**config.mk**
```make
export PLATFORM = ihp-sg13g2
export DESIGN_NAME = prod_accum
export DESIGN_NICKNAME = d
export VERILOG_FILES = /design/src/rtl/prod_accum_pkg.sv /design/src/rtl/prod_accum_sat_add.sv /design/src/rtl/prod_accum.sv
export SDC_FILE = /design/constraint.sdc
export NUM_CORES = 1
export LEC_CHECK = 0
export BUFFER_PORTS_ARGS = -buffer_cell sg13g2_buf_2
export CORE_MARGIN = 20
export CORE_UTILIZATION = 56
export DETAILED_ROUTE_END_ITERATION = 8
export PLACE_DENSITY = 0.79
export SLEW_MARGIN = 20
export SYNTH_ARGS = -nofsm -noshare
export SYNTH_HDL_FRONTEND = slang
export SYNTH_SLANG_ARGS = --single-unit
```
**constraint.sdc**
```tcl
create_clock -name clk -period 4.9 [get_ports clk]
set_input_delay 0.735 -clock clk [delete_from_list [all_inputs] [get_ports clk]]
set_output_delay 0.735 -clock clk [all_outputs]
set_load 0.005 [all_outputs]
```
**src/rtl/prod_accum_pkg.sv**
```systemverilog
// Shared types and constants for the product accumulator.
package prod_accum_pkg;

  // Frame FSM: collecting products, or holding a finished result.
  typedef enum logic {
    ST_ACCUM = 1'b0,
    ST_HOLD  = 1'b1
  } state_e;

  // Default accumulator/result width.
  localparam int DEF_ACC_W = 24;

  // Width of one unsigned 8x8 product.
  localparam int PROD_W = 16;

  // Count register width; holds up to 255 products per frame.
  localparam int CNT_W = 8;

endpackage : prod_accum_pkg

```
**src/rtl/prod_accum_sat_add.sv**
```systemverilog
// ACC_W-bit unsigned saturating add of a zero-extended product.
// i_ovf-style flag is raised whenever the unclamped sum needs bit ACC_W.
module sat_add
  import prod_accum_pkg::*;
#(
  parameter int ACC_W = DEF_ACC_W
) (
  input  logic [ACC_W-1:0]  i_a,
  input  logic [PROD_W-1:0] i_b,
  output logic [ACC_W-1:0]  o_sum,
  output logic              o_ovf
);

  logic [ACC_W:0] w_full;

  // Widen both operands by one bit so the carry out is visible, then clamp.
  // NOTE: every signal assigned in always_comb gets a value on every path,
  // otherwise synthesis infers a latch to remember the old value.
  always_comb begin
    w_full = {1'b0, i_a} + {{(ACC_W + 1 - PROD_W){1'b0}}, i_b};
    o_ovf  = w_full[ACC_W];
    o_sum  = w_full[ACC_W] ? {ACC_W{1'b1}} : w_full[ACC_W-1:0];
  end

endmodule : sat_add

```
**src/rtl/prod_accum.sv**
```systemverilog
// Frame accumulator: sums a stream of 16-bit products with saturation,
// then presents sum/count/overflow on a valid/ready output until taken.
module prod_accum
  import prod_accum_pkg::*;
#(
  parameter int ACC_W   = DEF_ACC_W,
  parameter int MAX_LEN = 255
) (
  input  logic              clk,
  input  logic              rst_n,
  input  logic              clr,
  input  logic              in_valid,
  output logic              in_ready,
  input  logic [PROD_W-1:0] in_prod,
  input  logic              in_last,
  output logic              out_valid,
  input  logic              out_ready,
  output logic [ACC_W-1:0]  out_sum,
  output logic [CNT_W-1:0]  out_count,
  output logic              out_ovf
);

  localparam logic [CNT_W-1:0] MAX_CNT = CNT_W'(MAX_LEN);

  state_e             r_state;
  logic [ACC_W-1:0]   r_acc;
  logic [CNT_W-1:0]   r_count;
  logic               r_ovf;
  logic               r_in_ready;
  logic               r_out_valid;
  logic [ACC_W-1:0]   r_out_sum;
  logic [CNT_W-1:0]   r_out_count;
  logic               r_out_ovf;

  logic [ACC_W-1:0]   w_sum;
  logic               w_add_ovf;
  logic [CNT_W-1:0]   w_count_nxt;
  logic               w_accept;
  logic               w_frame_end;

  sat_add #(
    .ACC_W (ACC_W)
  ) u_sat_add (
    .i_a   (r_acc),
    .i_b   (in_prod),
    .o_sum (w_sum),
    .o_ovf (w_add_ovf)
  );

  // Acceptance and frame-termination decode for the current cycle.
  always_comb begin
    w_count_nxt = r_count + CNT_W'(1);
    w_accept    = in_valid && r_in_ready;
    w_frame_end = in_last || (w_count_nxt == MAX_CNT);
  end

  // Frame FSM with all outputs registered; clr outranks everything but reset.
  // NOTE: sequential state uses non-blocking assignments so every register
  // samples pre-edge values and simulation order cannot change the result.
  always_ff @(posedge clk or negedge rst_n) begin
    if (!rst_n) begin
      r_state     <= ST_ACCUM;
      r_acc       <= '0;
      r_count     <= '0;
      r_ovf       <= 1'b0;
      r_in_ready  <= 1'b1;
      r_out_valid <= 1'b0;
      r_out_sum   <= '0;
      r_out_count <= '0;
      r_out_ovf   <= 1'b0;
    end else if (clr) begin
      r_state     <= ST_ACCUM;
      r_acc       <= '0;
      r_count     <= '0;
      r_ovf       <= 1'b0;
      r_in_ready  <= 1'b1;
      r_out_valid <= 1'b0;
    end else begin
      unique case (r_state)
        ST_ACCUM: begin
          if (w_accept) begin
            r_acc   <= w_sum;
            r_count <= w_count_nxt;
            r_ovf   <= r_ovf | w_add_ovf;
            if (w_frame_end) begin
              // Publish the result including this product.
              r_state     <= ST_HOLD;
              r_in_ready  <= 1'b0;
              r_out_valid <= 1'b1;
              r_out_sum   <= w_sum;
              r_out_count <= w_count_nxt;
              r_out_ovf   <= r_ovf | w_add_ovf;
            end
          end
        end
        ST_HOLD: begin
          if (out_ready) begin
            // Handoff: start an empty frame; the next product waits a cycle.
            r_state     <= ST_ACCUM;
            r_acc       <= '0;
            r_count     <= '0;
            r_ovf       <= 1'b0;
            r_in_ready  <= 1'b1;
            r_out_valid <= 1'b0;
          end
        end
        default: begin
          r_state     <= ST_ACCUM;
          r_in_ready  <= 1'b1;
          r_out_valid <= 1'b0;
        end
      endcase
    end
  end

  assign in_ready  = r_in_ready;
  assign out_valid = r_out_valid;
  assign out_sum   = r_out_sum;
  assign out_count = r_out_count;
  assign out_ovf   = r_out_ovf;

endmodule : prod_accum

```
==> results of run 1 <==
[registers in the layout, indices dropped and copies added (netlist names)]
| signal | cells |
|---|---|
| out_valid | 1 |
| out_ovf | 1 |
| out_count | 8 |
| r_count | 8 |
| r_state | 1 |
| in_ready | 1 |
| out_sum | 24 |
| r_acc | 24 |
| r_ovf | 1 |
[cell families after synthesis]
logic type,after synthesis,synth area share [%]
DFF,69,44.5
and+or+nand+nor,154,17.8
buffers and inverters,74,6.78
xor gates and xnor gates,42,8.02
AOI/OAI and AO/OA,165,21.6
muxes,6,1.43
[synthesized netlist by cell type (all sizes together)]
library cell / n / area share, %
and3: 5 / 0.84
nand4: 5 / 0.72
mux2: 6 / 1.4
nand3: 11 / 1.3
and2: 12 / 1.4
a22oi: 16 / 2.3
a221oi: 9 / 1.7
nor3: 7 / 0.84
nor2b: 2 / 0.24
dfrbpq: 69 / 44
a21oi: 50 / 6.0
nor4: 5 / 1.0
nand3b: 3 / 0.50
a21o: 18 / 3.0
nor2: 32 / 3.2
inv: 36 / 2.6
xor2: 10 / 1.9
or3: 4 / 0.67
nand2: 53 / 5.1
buf: 38 / 4.2
or4: 1 / 0.19
nand2b: 5 / 0.60
o21ai: 72 / 8.6
or2: 9 / 1.1
xnor2: 32 / 6.1
[worst paths after layout]
path                                     startpoint                        to  slack, ps  depth (start not counted)
setup / recovery                         in_prod[9]      r_acc[3]$_DFFE_PN0P_       2410                         12
min in group asynchronous                     rst_n      r_acc[3]$_DFFE_PN0P_        650                          1
max in group asynchronous                     rst_n   out_sum[14]$_DFFE_PN0P_       3450                          4
hold reg to reg            out_count[6]$_DFFE_PN0P_  out_count[6]$_DFFE_PN0P_        280                          2
setup reg to reg               r_acc[9]$_DFFE_PN0P_      r_acc[3]$_DFFE_PN0P_       2640                         11
hold / removal             out_count[6]$_DFFE_PN0P_  out_count[6]$_DFFE_PN0P_        280                          2
[cell type report]
class / instances / area [sq um] / share of cell area, %
multi-input combinational: 367 / 3710 / 43.5
sequential: 69 / 3380 / 39.7
timing repair buffer: 94 / 784 / 9.20
clock buffer: 17 / 392 / 4.60
inverter: 36 / 196 / 2.30
clock inverter: 11 / 59.9 / 0.703
[placed cells by master (no fill, tap or decap), drive strengths merged, types with 11 or more instances in the layout]
| master | n |
|---|---|
| nor2 | 32 |
| o21ai | 72 |
| dfrbpq | 69 |
| xnor2 | 32 |
| a22oi | 16 |
| nand2 | 53 |
| nand3 | 11 |
| and2 | 12 |
| a21o | 18 |
| a21oi | 50 |
| inv | 47 |
| buf | 111 |
[power by group through the flow]
stage	registers, mW	clock network [mW]	logic, mW
global placement	0.912	0	0.236
finish	0.908	0.415	0.240
floorplan	0.903	0	0.149
detailed placement	0.915	0	0.242
global route	0.915	0.447	0.271
CTS	0.909	0.420	0.243
[worst register-to-register path, delay by kind of cell (launching register included)]
| family | cells | stage delay, ps |
|---|---|---|
| AOI/OAI and AO/OA | 3 | 440 |
| xor gates and xnor gates | 1 | 160 |
| buffers and inverters | 2 | 380 |
| DFF | 1 | 220 |
| and+or+nand+nor | 5 | 920 |
[layer usage]
layer	track usage (%)	share of wire, %	vias to the layer above
Metal1	-	-	1964
Metal2	22.0	55	1745
Metal3	12.9	43	77
Metal4	0.133	2.5	0
Metal5	0	0	-
[stage by stage]
step | util, % | worst slack [ps]
after detailed placement | 61.3 | 2100
after CTS | 64.7 | 2450
after floorplan | - | 2650
after global routing | 64.7 | 2320
after global placement | 61.3 | 2190
final | 64.7 | 2410
==> results.tsv, run 1 <==
metric	value	unit
crit_slowest_cell	a221oi_1	
hold_viol	0	
syn_area	7600	sq um
slowest_delay	280	ps
syn2layout_area_growth	12.0	%
drt-wirelength-per-cell	24.3	um
final_max_slew_viol_count	0	
antenna_found_initial	0	
start_util	57.7	%
cp_max_fo	7	
metal2_length	7.89	mm
die_h	157	um
critPathCaptureType	register	
placed_cell_area	8070	sq um
dr.pass1.iters	4	
p_sw	0.329	mW
syn_inst	510	
dp.final_hpwl	11.3	mm
path_clk_slew	30	ps
cp-start-kind	primary input	
grtUsageTotal	8.46	%
synth_fp_nets	532	
failed_checks	fanout limit	
antenna_cells	0	
clock_path_buffers	2	
path_class	primary input to register	
yosysUniqueCellTypes	31	
grt_pass1_vias	3873	
drt_iter0_drc	263	
period_minus_slack	2490	ps
ant_nets	0	
rows	30	
avgSynthCellArea	14.9	sq um
clockPowerShare	26.5	%
htree_levels	4	
intPower	1.23	mW
drc	0	
cp_top_family	simple AND/OR/NAND/NOR gates	
maxCapViolations	0	
power_frac_seq	58.1	%
die_x	157	um
switching_share	21.1	%
critPathBufInv	3	
p_comb_share	15.4	%
grt-ovfl-total	0	
cts_root_buf	buf_4	
wirelength	14.4	mm
p_leak	331	nW
post-cts-setup-buffers	0	
finalNonFillerCells	594	
max_freq	0.402	GHz
grt_pass1_wl	23.7	mm
final_nets	607	
finalSetupViolations	0	
peakVddDrop	2.15	mV
wl_metal3	6.18	mm
ys_seq_area_share	44.5	%
setup-tns-final	0	ps
cts.repair.resized	0	
die_area	24500	sq um
hold_path_class	register to register	
yosys_warnings	1	
drv_fanout	1	
cts.sinks	69	
worst_ep_arrival_time	2690	ps
p_per_area	183	nW/um^2
core_area	13200	sq um
holdWs	279	ps
power.total	1.56	mW
ios	57	
ys_seq_elements	69	
via_per_inst	6.37	
placed_cells	566	
numCtsBuffers	17	
fillers	703	
place_congestion	0.487	
required	5100	ps
ctsHoldBuffers	0	
status	finished, violations left	
clk_latency	340	ps
fin_area	8520	sq um
clock-skew-final	6.63	ps
cts_tree	built	
taps	0	
min_period_over_period	50.8	%
io_buffers	56	
rsz0062_at_grt	false	
layout-drive-gt1-share	13.5	%
wl_metal4	367	um
vias	3786	
slew_headroom	84.8	%
path_cells	buf_2 > xnor2_1 > or4_1 > nor4_2 > nand2_2 > a221oi_1 > nor2_2 > nor2_2 > buf_1 > buf_1 > o21ai_1 > o21ai_1	
grt_max_degree	17	
worst_slew_pin_slew	381	ps
(Power assumes the default switching activity.)
==> inputs of run 2 (changes only) <==
clock period = 2.5 ns   (was 4.9 ns; I/O delays follow)
==> results.tsv, run 2 (synthesized netlist as in run 1, its figures left out) <==
metric	value	unit	change
hp-start	out_ready		
vias	3772		-0.37%
min_delay_path_depth	2		unchanged
setup-tns-final	0	ps	unchanged
taps	0		unchanged
ctsHoldBuffers	0		unchanged
slew_headroom	85.3	%	+0.46 points
peakVddDrop	6.00	mV	+180%
drv_fanout	1		unchanged
die_x	157	um	unchanged
intPower	2.42	mW	+96%
dr.pass1.iters	5		+1
final_max_slew_viol_count	0		unchanged
layout-drive-gt1-share	13.7	%	+0.24 points
grt-ovfl-total	0		unchanged
antenna_cells	0		unchanged
wirelength	14.2	mm	-1.6%
io_buffers	56		unchanged
max_freq	0.480	GHz	
crit_slowest_cell	a221oi_1		
antenna_found_initial	0		unchanged
ios	57		unchanged
worst_ep_arrival_time	2280	ps	-410 ps
dp.final_hpwl	11.1	mm	-1.4%
path_common_cell	nor2_2		
path_clk_slew	30	ps	about the same
clock_path_buffers	2		unchanged
fin_ws	418	ps	-1990 ps
syn2layout_area_growth	12.5	%	
path_class	register to register		
grtUsageTotal	8.09	%	-0.37 points
grt_pass1_wl	22.7	mm	-4.5%
final_common_cell	o21ai_1		
grt_max_degree	17		unchanged
clock-skew-final	4.92	ps	-1.71 ps
min_period_over_period	83.3	%	
reg2reg_slack	420	ps	-2220 ps
switching_share	20.9	%	-0.16 points
p_comb_share	15.4	%	about the same
rows	30		unchanged
die_h	157	um	unchanged
hold_viol	0		unchanged
numCtsBuffers	17		unchanged
cts.sinks	69		unchanged
worst_hold_path.endpoint	r_state$_DFF_PN0_		
worst_slew_pin_slew	369	ps	-11.6 ps
grt_pass1_vias	3763		-2.8%
critPathCaptureType	register		
clockPowerShare	26.5	%	about the same
p_sw	0.640	mW	+94%
drc	0		unchanged
cts_tree	built		
cp-start-kind	register		
p_per_area	358	nW/um^2	+95%
rr_worst_depth	10		-1
p_leak	332	nW	+0.30%
post-cts-setup-buffers	0		unchanged
drt-wirelength-per-cell	23.8	um	-2.2%
final_core_util	64.9	%	+0.25 points
slowest_delay	290	ps	about the same
failed_checks	fanout limit		
place_ws	212	ps	-1890 ps
final_cell_mix	o21ai_1 (72), dfrbpq_1 (69), buf_2 (58)		
rsz0062_at_grt	false		
period_minus_slack	2080	ps	
cts_root_buf	buf_4		
via_per_inst	6.31		-1.0%
required	2700	ps	-2400 ps
clk_latency	330	ps	about the same
final_nets	611		+0.66%
drt_iter0_drc	282		+7.2%
htree_levels	4		unchanged
place_congestion	0.490		+0.64%
reg2reg_to	r_acc[7]$_DFFE_PN0P_		
path_cells	xnor2_1 > or4_1 > nor4_2 > nand2_2 > a221oi_1 > nor2_2 > nor2_2 > buf_1 > a21oi_1 > o21ai_1		
regToRegStartpoint	r_acc[9]$_DFFE_PN0P_		
die_area	24500	sq um	unchanged
finalSetupViolations	0		unchanged
status	finished, violations left		
core_area	13200	sq um	unchanged
hold_path_class	primary input to register		
power_frac_seq	58.1	%	about the same
ant_nets	0		unchanged
cp_max_fo	7		unchanged
maxCapViolations	0		unchanged
start_util	57.7	%	unchanged
cts.repair.resized	0		unchanged
run 2: changes by cell type in the layout (fill, tap and decap cells not counted):
cell | previous run | this run
buf_2 | 56 | 58
buf_1 | 38 | 40
run 2: worst max path at each step:
stage                                    start                       to  slack, ps  cells past startpoint
after global routing      r_acc[9]$_DFFE_PN0P_     r_acc[7]$_DFFE_PN0P_        240                     10
after detailed placement            in_prod[9]     r_acc[7]$_DFFE_PN0P_        210                     11
final                     r_acc[9]$_DFFE_PN0P_     r_acc[7]$_DFFE_PN0P_        420                     10
after floorplan                     in_prod[9]  out_sum[20]$_DFFE_PN0P_        610                     10
after global placement              in_prod[9]   out_sum[6]$_DFFE_PN0P_        320                     11
after CTS                 r_acc[9]$_DFFE_PN0P_     r_acc[7]$_DFFE_PN0P_        420                     10
run 2: layout make-up:
| class | count | area, sq um |
|---|---|---|
| fillers | 680 | 4620 |
| multi-input cells | 367 | 3710 |
| flip-flops and latches | 69 | 3380 |
| inverters | 36 | 196 |
| repair buffers | 98 | 816 |
| clock buffers | 17 | 392 |
| clock inverters | 11 | 59.9 |
run 2: stage by stage:
stage               instances  power, mW  hold slack (ps)  cell area [sq um]
floorplan                 510       2.06              262               7600
global placement          570       2.25              271               8100
CTS                       598       3.08              204               8550
detailed placement        570       2.27              276               8100
finish                    598       3.06              213               8550
global route              598       3.19              197               8550
run 2: critical path: cells and delay by family, from the launching register on:
kind | cells | cell delay (ps)
buf+inv | 1 | 200
compound gates | 3 | 450
xor+xnor | 1 | 160
simple gates | 5 | 920
flops | 1 | 220
run 2: routing by layer:
layer / share of wire, % / track usage (%) / wire length [um] / vias up
Metal3: 43 / 12.3 / 6070 / 96
Metal1: - / - / - / 1964
Metal4: 3.3 / 0 / 464 / 4
Metal5: 0.15 / 0 / 21 / -
Metal2: 54 / 21.1 / 7670 / 1708
run 2: power by group through the flow:
stage | combinational (mW) | clock, mW | sequential [mW]
after detailed placement | 0.473 | 0 | 1.79
after global placement | 0.462 | 0 | 1.79
after floorplan | 0.292 | 0 | 1.77
final | 0.471 | 0.810 | 1.78
after global routing | 0.527 | 0.869 | 1.79
after CTS | 0.477 | 0.824 | 1.78
